`config.mk`:
```
export PLATFORM = ihp-sg13g2
export DESIGN_NAME = cpu0_mem_arbiter
export DESIGN_NICKNAME = d
export VERILOG_FILES = /design/src/rtl/cpu0_mem_arbiter.sv
export SDC_FILE = /design/constraint.sdc
export NUM_CORES = 1
export LEC_CHECK = 0
export BUFFER_PORTS_ARGS = -buffer_cell sg13g2_buf_2
export CAP_MARGIN = 5
export CELL_PAD_IN_SITES_DETAIL_PLACEMENT = 0
export CELL_PAD_IN_SITES_GLOBAL_PLACEMENT = 1
export CORE_MARGIN = 30
export CORE_UTILIZATION = 38
export DETAILED_ROUTE_END_ITERATION = 16
export HOLD_SLACK_MARGIN = 0.15
export PLACE_DENSITY_LB_ADDON = 0.3
export SETUP_SLACK_MARGIN = 0.3
export SYNTH_ARGS = -nofsm -noshare
export SYNTH_HDL_FRONTEND = slang
export SYNTH_SLANG_ARGS = --single-unit
```
`constraint.sdc`:
```
create_clock -name clock -period 4.6 [get_ports clock]
set_clock_uncertainty 0.2 [all_clocks]
set_input_delay 0.92 -clock clock [delete_from_list [all_inputs] [get_ports clock]]
set_output_delay 0.92 -clock clock [all_outputs]
set_load 0.1 [all_outputs]
```
`src/rtl/cpu0_mem_arbiter.sv`:
```
// cpu0_mem_arbiter: round-robin arbiter sharing the memory0 port between the cpu0 core
// (master 0) and a second bus master, with legality checking and fixed-length accesses.
module cpu0_mem_arbiter #(
    parameter int unsigned MEMSIZE       = 32'h10000,
    parameter int unsigned ACCESS_CYCLES = 1
) (
    input  logic        clock,
    input  logic        reset,

    input  logic        m0_req,
    input  logic        m0_rw,
    input  logic [1:0]  m0_size,
    input  logic [31:0] m0_addr,
    input  logic [31:0] m0_wdata,
    output logic        m0_ack,
    output logic        m0_err,
    output logic [31:0] m0_rdata,

    input  logic        m1_req,
    input  logic        m1_rw,
    input  logic [1:0]  m1_size,
    input  logic [31:0] m1_addr,
    input  logic [31:0] m1_wdata,
    output logic        m1_ack,
    output logic        m1_err,
    output logic [31:0] m1_rdata,

    output logic        m_en,
    output logic        m_rw,
    output logic [1:0]  m_size,
    output logic [31:0] mar,
    output logic [31:0] mdr,
    input  logic [31:0] dbus,

    output logic [1:0]  grant,
    output logic        busy
);

    localparam logic [31:0] MaxAddr   = 32'(MEMSIZE - 4);
    localparam logic [3:0]  LastCount = 4'(ACCESS_CYCLES - 1);

    typedef enum logic [1:0] {StIdle, StAccess, StDone} state_e;

    state_e      state_q, state_d;
    logic [3:0]  count_q, count_d;
    logic        last_q, last_d;
    logic        sel_q, sel_d;
    logic        reject_q, reject_d;
    logic [1:0]  grant_q, grant_d;
    logic        en_q, en_d;
    logic        rw_q, rw_d;
    logic [1:0]  size_q, size_d;
    logic [31:0] mar_q, mar_d;
    logic [31:0] mdr_q, mdr_d;
    logic        ack0_q, ack0_d;
    logic        ack1_q, ack1_d;
    logic        err0_q, err0_d;
    logic        err1_q, err1_d;
    logic [31:0] rdata0_q, rdata0_d;
    logic [31:0] rdata1_q, rdata1_d;

    logic        pick;
    logic        req_rw;
    logic [1:0]  req_size;
    logic [31:0] req_addr;
    logic [31:0] req_wdata;
    logic        req_legal;

    // On a tie the master not granted last wins; last_q = 1 means master 1 went last.
    always_comb begin
        pick      = m1_req & (~m0_req | ~last_q);
        req_rw    = pick ? m1_rw    : m0_rw;
        req_size  = pick ? m1_size  : m0_size;
        req_addr  = pick ? m1_addr  : m0_addr;
        req_wdata = pick ? m1_wdata : m0_wdata;
        req_legal = (req_addr <= MaxAddr)
                    && !(req_size == 2'b11 && req_addr[1:0] != 2'b00)
                    && !(req_size == 2'b01 && req_addr[0]);
    end

    always_comb begin
        state_d  = state_q;
        count_d  = count_q;
        last_d   = last_q;
        sel_d    = sel_q;
        reject_d = reject_q;
        grant_d  = grant_q;
        en_d     = en_q;
        rw_d     = rw_q;
        size_d   = size_q;
        mar_d    = mar_q;
        mdr_d    = mdr_q;
        ack0_d   = 1'b0;
        ack1_d   = 1'b0;
        err0_d   = 1'b0;
        err1_d   = 1'b0;
        rdata0_d = rdata0_q;
        rdata1_d = rdata1_q;

        unique case (state_q)
            StIdle: begin
                if (m0_req || m1_req) begin
                    sel_d    = pick;
                    grant_d  = pick ? 2'b10 : 2'b01;
                    count_d  = '0;
                    reject_d = ~req_legal;
                    state_d  = StAccess;
                    if (req_legal) begin
                        en_d   = 1'b1;
                        rw_d   = req_rw;
                        size_d = req_size;
                        mar_d  = req_addr;
                        mdr_d  = req_wdata;
                    end
                end
            end
            // A rejected access spends one cycle here with m_en low so its ack lands
            // one edge after the request was sampled.
            StAccess: begin
                count_d = count_q + 4'd1;
                if (reject_q || count_q == LastCount) begin
                    state_d = StDone;
                    en_d    = 1'b0;
                    if (sel_q) begin
                        ack1_d = 1'b1;
                        err1_d = reject_q;
                    end else begin
                        ack0_d = 1'b1;
                        err0_d = reject_q;
                    end
                    if (reject_q) begin
                        if (sel_q) rdata1_d = '0;
                        else       rdata0_d = '0;
                    end else if (rw_q) begin
                        if (sel_q) rdata1_d = dbus;
                        else       rdata0_d = dbus;
                    end
                end
            end
            StDone: begin
                last_d  = sel_q;
                grant_d = '0;
                state_d = StIdle;
            end
            default: state_d = StIdle;
        endcase
    end

    always_ff @(posedge clock or posedge reset) begin
        if (reset) begin
            state_q  <= StIdle;
            count_q  <= '0;
            last_q   <= 1'b1;
            sel_q    <= 1'b0;
            reject_q <= 1'b0;
            grant_q  <= '0;
            en_q     <= 1'b0;
            rw_q     <= 1'b1;
            size_q   <= '0;
            mar_q    <= '0;
            mdr_q    <= '0;
            ack0_q   <= 1'b0;
            ack1_q   <= 1'b0;
            err0_q   <= 1'b0;
            err1_q   <= 1'b0;
            rdata0_q <= '0;
            rdata1_q <= '0;
        end else begin
            state_q  <= state_d;
            count_q  <= count_d;
            last_q   <= last_d;
            sel_q    <= sel_d;
            reject_q <= reject_d;
            grant_q  <= grant_d;
            en_q     <= en_d;
            rw_q     <= rw_d;
            size_q   <= size_d;
            mar_q    <= mar_d;
            mdr_q    <= mdr_d;
            ack0_q   <= ack0_d;
            ack1_q   <= ack1_d;
            err0_q   <= err0_d;
            err1_q   <= err1_d;
            rdata0_q <= rdata0_d;
            rdata1_q <= rdata1_d;
        end
    end

    assign m0_ack   = ack0_q;
    assign m0_err   = err0_q;
    assign m0_rdata = rdata0_q;
    assign m1_ack   = ack1_q;
    assign m1_err   = err1_q;
    assign m1_rdata = rdata1_q;
    assign m_en     = en_q;
    assign m_rw     = rw_q;
    assign m_size   = size_q;
    assign mar      = mar_q;
    assign mdr      = mdr_q;
    assign grant    = grant_q;
    assign busy     = (state_q != StIdle);

endmodule

```
==> results of run 1 <==
==> sequential cells by signal, indices dropped and copies added, names as in the netlist <==
register,cells
count_q,4
sel_q,1
m_en,1
reject_q,1
last_q,1
mar,32
m0_err,1
m1_ack,1
grant,2
m_rw,1
m1_err,1
m1_rdata,32
state_q,2
mdr,32
m0_rdata,32
m0_ack,1
m_size,2
==> what timing repair did <==
action / CTS / global route
hold buffers: 137 / 0
endpoints found under the setup margin: 0 / 0
hold endpoints to repair: 139 / 0
==> per-layer routing <==
layer	track usage	part of all wire	vias up
Metal5	0	0	-
Metal4	0	0.0053	0
Metal3	0.1561	0.52	47
Metal2	0.1878	0.47	2818
Metal1	-	-	3085
==> logic make-up after synthesis <==
logic type             synth area share
buffers and inverters           0.03713
AO/OA/AOI/OAI                   0.06976
multiplexers                     0.1593
AND/OR/NAND/NOR                  0.1197
flip-flops                       0.6140
==> per-stage QoR <==
stage / instances / setup slack (ns) / utilization / power, mW
2_1_floorplan: 554 / 0.7661 / - / 3.651
3_3_place_gp: 892 / 1.779 / 0.4797 / 4.059
3_5_place_dp: 892 / 1.720 / 0.4797 / 4.083
4_1_cts: 1091 / 2.116 / 0.6048 / 5.891
5_1_grt: 1091 / 1.989 / 0.6048 / 6.090
6_report: 1091 / 2.119 / 0.6048 / 5.882
==> worst max-delay path, delay by kind of cell <==
kind                   cells  cell delay, ns
buffers and inverters      4            0.79
muxes                      1            0.21
AOI/OAI and AO/OA          2            0.49
and+or+nand+nor            1            0.12
==> power breakdown <==
group,internal [mW],switching (mW)
Sequential,2.17,0.0938
Clock,1.04,0.462
Combinational,0.656,1.46
==> area by class of cell <==
class,count,area share
inverter,10,0.002954
clock inverter,13,0.003840
sequential,147,0.3908
timing repair buffer,510,0.2987
clock buffer,49,0.08163
multi-input combinational,362,0.2221
==> layout by cell type (no fill, tap or decap), types with 2 or more instances in the layout <==
master         Yosys  layout
buf_8              2      33
buf_16             0      16
a22oi_1            4       4
a21oi_1            6       6
inv_1             10      23
and2_1            19      19
nand2_1          110     110
o21ai_1           72      72
dlygate4sd3_1      0     137
nor4_1             8       8
nor3_1             7       7
nor2_1             6       6
nor2b_1            2       2
nand4_1            8       8
a21o_1             3       3
dfrbpq_1         147     147
mux2_1           103     103
buf_2             16     308
nand3_1            3       3
buf_1              8      65
nand2b_1           4       4
==> path summary, 6_finish.rpt <==
check,from,to,cells past startpoint
max in group asynchronous,reset,m1_rdata[31],6
worst max-delay path,m1_req,mdr[30],8
worst min-delay path,last_q,last_q,1
min in group asynchronous,reset,mar[19],2
worst max register to register,state_q[1],mdr[30],9
worst min register to register,last_q,last_q,1
==> summary.md, run 1 <==
| Metric | Value |
|---|---|
| Final cycle utilization of the critical path | 0.5394 |
| Number of antenna violations at the first check in global routing | 0 |
| Peak supply drop | between 7000 and 8000 uV |
| Max-Slew Margin vs Limit | 0.8522 |
| Pre-Repair DR Iteration Count | 4 |
| Total number of yosys warnings | 1 |
| Total number of placement rows | 46 |
| Post-route antenna net violation count | 0 |
| Dominant cell by count in the synthesized netlist | dfrbpq_1 |
| Area share of the largest cell type after synthesis | 0.6140 |
| Area inside the core boundary | slightly above 0.03 mm2 |
| Congestion Overflow GR | 0 |
| CP Max Fanout | 8 |
| Nature of the critical path endpoint | flip-flop |
| Leakage power | a little over 900 nW |
| Routed vias | about 6,000 |
| Full die area | ~0.056 mm2 |
| Post-route setup TNS | 0 ns |
| Routed wirelength normalized by instance count | roughly 33 um |
| Starting density of the core | 0.3850 |
| RSZ-0062 raised after global routing | false |
| Run status | complete, but fails checks |
| Metal3 WL post-DR | about 19,000 um |
| Hold_ws | 0.1476 ns |
| Number of max-fanout violations in the final report | 1 |
| Placer's final routability congestion estimate | ~0.64 |
| Violated checks | max-fanout violations |
| Hold/Removal Path Class | flip-flop to flip-flop |
| Clock tree from TritonCTS | done |
| # diodes | 0 |
| Share of layout cells above drive strength 1 | 0.3309 |
| Total power density per cell area | between 300 and 400 mW/mm2 |
| Final count of pins violating max slew | 0 |
| Violation count after the first detailed-route iteration | 200 |
| Final setup vio count | 0 |
| Crit path time final | approximately 2.5 ns |
| Biggest cell delay along the critical path | between 0.3 and 0.4 ns |
| Critical path launch point type | input pin |
| Ports | about 310 |
| Most used standard cells in the synthesized netlist | dfrbpq_1 (147), nand2_1 (110), mux2_1 (103), o21ai_1 (72), and2_1 (19) |
| Cell area after placement | 0.01461 mm2 |
| Insertion delay to the later sink of the worst-skew pair | approximately 0.37 ns |
| Proportion of synthesized chip area in sequential cells | 0.6140 |
| Die height | 235.7 um |
| Slew of the pin with the lowest slew margin | about 0.37 ns |
| Detailed Route WL | between 30,000 and 40,000 um |
| Aggregate global-route resource usage | 0.08535 |
| CTS Root Buffer Type | buf_8 |
| Number of nets in the synthesized netlist | a little over 700 |
| Final Cell Area | about 0.018 mm2 |
| Footprint of the flip-flops and latches | between 0.007 and 0.008 mm2 |
| Mapped cell area | roughly 0.012 mm2 |
| Area growth from synthesis to layout | 57.10% |
| Nets | roughly 1,300 |
| # fillers | 1,526 |
| Number of levels in the clock H-tree | 5 |
| Number of buffers added by the clock tree synthesis step | between 40 and 50 |
| Cell types with the largest area share after synthesis | dfrbpq_1 (61%), mux2_1 (16%), nand2_1 (6.8%) |
| Die X | 235.7 um |
| Footprint of the multi-input gates | 0.004091 mm2 |
| Number of different library cells in the post-synthesis netlist | 27 |
| Top cell type by total area after synthesis | dfrbpq_1 |
| Endpoint arrival time on the critical path | ~2.5 ns |
| Cell with the most instances on the worst path | buf_1 |
| Average size of a mapped cell | between 20 and 25 um2 |
| Buffers added on ports | a little over 300 |
| CP max stage cell | o21ai_1 |
| DP Wirelength | 28,260 um |
| Clk slew on worst S/H paths | 0.03 ns |
| Instance count of the mapped netlist | between 500 and 600 |
| Wire length of the first global-routing pass | 51,990 um |
| Number of max-capacitance violations reported | 0 |
| Via count of the first global-routing pass | about 6,800 |
| Number of endpoints with negative hold slack in the final report | 0 |
| Data required time at the worst endpoint | between 4 and 5 ns |
| Cell chain of the critical path | buf_2 > o21ai_1 > nor3_1 > a22oi_1 > buf_1 > buf_1 > buf_1 > mux2_1 |
| Class of the most critical setup path | input pin to flip-flop |
| Number of storage elements in the synthesis netlist | between 100 and 150 |
| Largest net degree at the start of global routing | 17 |
| Clk sinks | 147 |
| Dominant register cell in the synthesized netlist | dfrbpq_1 |
| # DRC | 0 |
| Post-CTS Setup Repair Bufs | 0 |
| # Taps | 0 |
| Maximum count of clock buffers along a single path | 3 |
| # resized after CTS | 0 |
| DR vias/cell | ~5.5 |
| Highest Clock Rate | around 0.40 GHz |
| R2R setup slack | about 2.5 ns |
| Wire length on Metal4 | slightly below 200 um |
| Wire length the detailed router placed on Metal2 | 17,140 um |
No activity file was read; power rests on OpenSTA's default activity.
==> run 2: changes to the inputs <==
--- a/config.mk
+++ b/config.mk
@@ -10,7 +10,7 @@
 export CELL_PAD_IN_SITES_DETAIL_PLACEMENT = 0
 export CELL_PAD_IN_SITES_GLOBAL_PLACEMENT = 1
 export CORE_MARGIN = 30
-export CORE_UTILIZATION = 38
+export CORE_UTILIZATION = 35
 export DETAILED_ROUTE_END_ITERATION = 16
 export HOLD_SLACK_MARGIN = 0.15
 export PLACE_DENSITY_LB_ADDON = 0.3
==> constraint.sdc (replaced) <==
create_clock -name clock -period 2 [get_ports clock]
set_clock_uncertainty 0.2 [all_clocks]
set_input_delay 0.4 -clock clock [delete_from_list [all_inputs] [get_ports clock]]
set_output_delay 0.4 -clock clock [all_outputs]
set_load 0.1 [all_outputs]
==> run 2 against run 1 <==
The flow still finishes with violations (max-fanout violations). Wire length up 8.8%. Die area increased by 6.4%. Core utilization is 2.3 points higher. Hold slack got worse by 0.033 ns. Critical path depth up 1. Non-clock buffer count increased by 150. Critical path type unchanged. Critical endpoint is now mdr[6]. Largest cell class is now non-clock buffers. Highest routed layer unchanged.
==> summary.md, run 2 (synthesis gave the netlist of run 1 again) <==
| Metric | Value |
|---|---|
| RSZ-0062 raised after global routing | false |
| Wire length on Metal4 | about 390 um |
| Number of buffers added by the clock tree synthesis step | just under 50 |
| Leakage power | 1003 nW |
| Number of endpoints with negative hold slack in the final report | 0 |
| Highest metal layer with signal wires | Metal4 |
| Max-Slew Margin vs Limit | 0.8997 |
| Routed vias | about 6,600 |
| Number of max-capacitance violations reported | 0 |
| Ports | 309 |
| Final setup vio count | 0 |
| Clk slew on worst S/H paths | 0.03 ns |
| Setup WS post-layout | approximately 0.34 ns |
| Post-route setup TNS | 0 ns |
| Nature of the critical path endpoint | flip-flop |
| Number of cells on the worst hold path | 1 |
| Pre-Repair DR Iteration Count | 6 |
| Maximum count of clock buffers along a single path | 3 |
| Share of layout cells above drive strength 1 | 0.3062 |
| Placer's final routability congestion estimate | between 0.6 and 0.7 |
| Number of antenna violations at the first check in global routing | 0 |
| Worst slack after detailed placement | approximately 0.11 ns |
| Clk sinks | about 150 |
| # fillers | ~1,500 |
| Wire length of the first global-routing pass | between 50,000 and 60,000 um |
| Leading cell type in the layout, fill and taps excluded | buf_2 |
| Total power density per cell area | around 660 mW/mm2 |
| Highest Clock Rate | between 0.6 and 0.7 GHz |
| Run status | complete, but fails checks |
| Aggregate global-route resource usage | 0.08116 |
| Via count of the first global-routing pass | slightly below 7,000 |
| Total number of placement rows | between 40 and 50 |
| Clock tree from TritonCTS | done |
| Worst R2R Start | last_q |
| Class of the most critical setup path | input pin to flip-flop |
| Insertion delay to the later sink of the worst-skew pair | 0.37 ns |
| Hold/Removal Path Class | flip-flop to flip-flop |
| DR vias/cell | between 5 and 6 |
| CP Max Fanout | 8 |
| Startpoint of the most critical setup path | m0_size[1] |
| # Taps | 0 |
| Peak supply drop | between 15,000 and 20,000 uV |
| Nets | 1,400 |
| Detailed Route WL | around 39,000 um |
| Die X | about 240 um |
| Congestion Overflow GR | 0 |
| Largest net degree at the start of global routing | 17 |
| Endpoint arrival time on the critical path | roughly 1.7 ns |
| # DRC | 0 |
| Wire length the detailed router placed on Metal2 | about 19,000 um |
| Area growth from synthesis to layout | 77.09% |
| Footprint of the flip-flops and latches | slightly above 0.007 mm2 |
| Area inside the core boundary | ~0.033 mm2 |
| Critical path launch point type | input pin |
| Data required time at the worst endpoint | between 2 and 2.5 ns |
| Violated checks | max-fanout violations |
| Number of levels in the clock H-tree | 5 |
| Slew of the pin with the lowest slew margin | ~0.25 ns |
| Die height | around 240 um |
| Highest-count cells in the layout ignoring fill and taps | buf_2 (322), dlygate4sd3_1 (268), dfrbpq_1 (147), nand2_1 (110), mux2_1 (103) |
| End-of-flow core utilization | 0.6276 |
| Number of cells on the worst reg-to-reg path | 6 |
| DP Wirelength | around 28,000 um |
| Number of max-fanout violations in the final report | 1 |
| Full die area | around 0.059 mm2 |
| # diodes | 0 |
| Metal3 WL post-DR | between 20,000 and 25,000 um |
| Routed wirelength normalized by instance count | roughly 32 um |
| Final cycle utilization of the critical path | 0.8277 |
| Final count of pins violating max slew | 0 |
| CTS Root Buffer Type | buf_8 |
| Starting density of the core | 0.3544 |
| Beginning of the worst hold path | mar[9] |
| Post-route antenna net violation count | 0 |
| Crit path time final | between 1.5 and 2 ns |
| Buffers added on ports | slightly above 300 |
| Footprint of the multi-input gates | between 0.004 and 0.005 mm2 |
| Violation count after the first detailed-route iteration | 320 |
-- run 2: changes by cell type in the layout (fill, tap and decap cells not counted), sizes merged --
cell and delta:
dlygate4sd3 +131, buf +19
-- run 2: final cells by class --
type	instances	share of cell area
Sequential cell	147	0.3467
Timing Repair Buffer	660	0.3773
Clock buffer	49	0.07242
Multi-Input combinational cell	362	0.1973
Inverter	10	0.002883
Clock inverter	13	0.003407
-- run 2: what timing repair did --
| action | in CTS | in global routing |
|---|---|---|
| hold buffers | 195 | 73 |
| setup buffers | 1 | 0 |
| pin swaps | 1 | 2 |
| endpoints found under the setup margin | 10 | 31 |
| endpoints found under the hold margin | 141 | 51 |
| gates resized for setup | 0 | 8 |
-- run 2: metal layers --
metal	GRT usage	vias to the layer above
Metal1	-	3395
Metal2	0.1738	3145
Metal3	0.1523	74
Metal4	0	0
Metal5	0	-
-- run 2: critical path, stage by stage --
cell and delay [ns]:
dlygate4sd3_1 0.39, buf_2 0.09, a21oi_1 0.07, nor2b_1 0.05, nor4_2 0.13, a22oi_1 0.15
buf_8 0.12, buf_2 0.14, mux2_1 0.17
-- run 2: path summary, 6_finish.rpt --
check | to | slack, ns
hold reg to reg | mar[9] | 0.11
min in group asynchronous | mdr[21] | 0.19
setup reg to reg | mdr[19] | 0.36
setup / recovery | mdr[6] | 0.34
max in group asynchronous | m1_rdata[8] | 0.99
hold / removal | mar[9] | 0.11
-- run 2: report_power, final --
| group | internal, mW | switching [mW] | total (mW) |
|---|---|---|---|
| Clock | 2.39 | 1.03 | 3.42 |
| Combinational | 1.72 | 3.41 | 5.12 |
| Sequential | 5.00 | 0.226 | 5.22 |
| Total | 9.10 | 4.67 | 13.8 |
-- run 2: stage by stage --
step | power, mW | hold WS (ns) | cell area [um2] | instances
floorplan | 8.370 | 0.06818 | 11730 | 554
CTS | 13.68 | 0.1065 | 19560 | 1168
finish | 13.77 | 0.1149 | 20770 | 1241
global placement | 9.389 | 0.06412 | 14780 | 910
global route | 14.24 | 0.1514 | 20770 | 1241
detailed placement | 9.416 | 0.06439 | 14780 | 910
==> run 3: changes to the inputs <==
==> constraint.sdc (replaced) <==
create_clock -name clock -period 1.4 [get_ports clock]
set_clock_uncertainty 0.2 [all_clocks]
set_input_delay 0.28 -clock clock [delete_from_list [all_inputs] [get_ports clock]]
set_output_delay 0.28 -clock clock [all_outputs]
set_load 0.1 [all_outputs]
==> run 3 against run 2 <==
The run ends with max-fanout violations, negative setup slack unresolved. Non-clock buffer count increased by 144. Sequential cell count unchanged. Largest cell class unchanged. Sequential power increased by 57%. Global-route usage increased by 2.8 points. Clock power increased by 48%. First-iteration DRC count increased by 100%. Sequential share of layout area decreased by 8.2 points.
==> summary.md, run 3 (synthesis gave the netlist of run 1 again) <==
| Metric | Value |
|---|---|
| Starting density of the core | 0.3544 |
| Number of cells on the worst hold path | 4 |
| Largest net degree at the start of global routing | 17 |
| Violated checks | max-fanout violations, negative setup slack |
| Wire length on Metal4 | between 4000 and 5000 um |
| Number of max-fanout violations in the final report | 1 |
| Class of the most critical setup path | flip-flop to flip-flop |
| Clk slew on worst S/H paths | about 0.03 ns |
| Hold_ws | about 0.090 ns |
| Final count of pins violating max slew | 0 |
| Crit path time final | about 1.5 ns |
| Area inside the core boundary | between 0.03 and 0.04 mm2 |
| Worst R2R Start | last_q |
| CTS Hold Bufs | ~190 |
| Final setup vio count | a little over 80 |
| Total power density per cell area | approximately 900 mW/mm2 |
| # fillers | ~840 |
| Ports | approximately 310 |
| Detailed Route WL | approximately 57,000 um |
| Total number of placement rows | 48 |
| Congestion Overflow GR | 0 |
| Die X | roughly 240 um |
| Hold/Removal Path Class | input pin to flip-flop |
| Slew of the pin with the lowest slew margin | around 0.27 ns |
| Routed vias | roughly 8,100 |
| R2R setup slack | -0.11 ns |
| Highest Clock Rate | between 0.6 and 0.7 GHz |
| Maximum count of clock buffers along a single path | 3 |
| Metal3 WL post-DR | 21,540 um |
| Nets | approximately 1,500 |
| Reg-to-Reg End | mdr[13] |
| Leading cell type in the layout, fill and taps excluded | buf_1 |
| Routed wirelength normalized by instance count | just over 40 um |
| Post-route setup TNS | -4.438 ns |
| Clock tree from TritonCTS | done |
| Cell area after placement | roughly 0.016 mm2 |
| Nature of the critical path endpoint | flip-flop |
| RSZ-0062 raised after global routing | true |
| Buffers added on ports | just over 300 |
| Insertion delay to the later sink of the worst-skew pair | 0.36 ns |
| Via count of the first global-routing pass | 8,088 |
| Number of buffers added by the clock tree synthesis step | slightly below 50 |
| Number of endpoints with negative hold slack in the final report | 0 |
| Aggregate global-route resource usage | 0.1091 |
| Violation count after the first detailed-route iteration | 641 |
| Number of antenna violations at the first check in global routing | 0 |
| Data required time at the worst endpoint | between 1 and 1.5 ns |
| Wire length of the first global-routing pass | roughly 70,000 um |
| CP Max Fanout | 8 |
| Run status | complete, but fails checks |
| Endpoint arrival time on the critical path | about 1.6 ns |
| Full die area | slightly below 0.06 mm2 |
| Max-Slew Margin vs Limit | 0.8911 |
| Placer's final routability congestion estimate | approximately 0.61 |
| CTS Root Buffer Type | buf_8 |
| Critical path launch point type | flip-flop |
| Wire length the detailed router placed on Metal2 | between 30,000 and 40,000 um |
| Area growth from synthesis to layout | 140.2% |
| Setup WS post-layout | -0.1080 ns |
| Die height | between 200 and 250 um |
| Final Cell Area | about 0.028 mm2 |
| Beginning of the worst hold path | m1_req |
| DP Wirelength | between 20,000 and 30,000 um |
| # DRC | 0 |
| Post-route antenna net violation count | 0 |
| Leakage power | just over 800 nW |
| Number of cells on the worst reg-to-reg path | 8 |
| Number of max-capacitance violations reported | 0 |
| Final cycle utilization of the critical path | 1.077 |
| Peak supply drop | 15,570 uV |
| Clk sinks | between 100 and 150 |
| Highest-count cells in the layout ignoring fill and taps | buf_1 (222), buf_2 (197), dlygate4sd3_1 (188), buf_16 (185), dfrbpq_2 (141) |
| End point of the most critical hold path | sel_q |
| # diodes | 0 |
| Number of levels in the clock H-tree | 5 |
| Pre-Repair DR Iteration Count | 4 |
| # Taps | 0 |
| Share of layout cells above drive strength 1 | 0.4679 |
| DR vias/cell | between 5 and 6 |
-- run 3: cell count changes in the layout (fill, tap and decap cells not counted), sizes merged --
cell and delta:
dlygate4sd3 -80, buf +224
-- run 3: how the worst max path moves through the flow --
stage          slack (ns)      endpoint  cells past startpoint        start
6_report            -0.11       mdr[13]                      8       last_q
3_5_place_dp        -0.24       mdr[30]                      8  m0_addr[12]
5_1_grt             -0.18  m0_rdata[28]                      7   count_q[2]
4_1_cts             -0.02       mdr[28]                      7       last_q
2_1_floorplan       -0.03       mdr[15]                      8  m0_addr[22]
3_3_place_gp        -0.22       mdr[30]                      8  m0_addr[12]
-- run 3: critical path, cell delays in order (launching register included) --
cell and delay (ns):
dfrbpq_2 0.18, nand2b_2 0.09, and2_2 0.14, buf_2 0.12
buf_1 0.11, buf_8 0.10, buf_2 0.11, mux2_1 0.19
mux2_1 0.14
-- run 3: where the power goes --
| part | total (mW) | switching (mW) | internal (mW) |
|---|---|---|---|
| combinational | 12.0 | 5.81 | 6.24 |
| clock | 5.06 | 1.64 | 3.42 |
| sequential | 8.20 | 0.867 | 7.33 |
| total | 25.3 | 8.31 | 17.0 |
-- run 3: stage by stage --
step | setup slack [ns] | total power, mW | utilization | std cells
finish | -0.1080 | 25.30 | 0.8512 | 1385
global route | -0.1767 | 26.04 | 0.8512 | 1385
CTS | -0.01723 | 23.60 | 0.8038 | 1326
detailed placement | -0.2382 | 13.82 | 0.4747 | 970
global placement | -0.2183 | 13.80 | 0.4747 | 970
floorplan | -0.02849 | 12.54 | - | 554
-- run 3: timing repair --
item / 4_1_cts / 5_1_grt
pin swaps: 32 / 19
resized for setup: 595 / 85
gates cloned: 0 / 0
endpoints found under the setup margin: 273 / 390
setup buffers: 105 / 59
hold endpoints to repair: 165 / 1
-- run 3: per-layer routing --
layer   track usage  vias to the layer above  part of all wire
Metal4      0.01049                        0             0.072
Metal5            0                        -                 0
Metal1            -                     3687                 -
Metal3       0.1544                      424              0.38
Metal2       0.2867                     4027              0.55
-- run 3: final cells by class --
class,count,area (um2),area share
Clock buffer,49,1504,0.05339
Clock inverter,13,70.76,0.002512
Inverter,10,76.20,0.002705
Multi-Input combinational cell,362,4331,0.1537
Sequential cell,147,7457,0.2647
Timing Repair Buffer,804,14730,0.5229
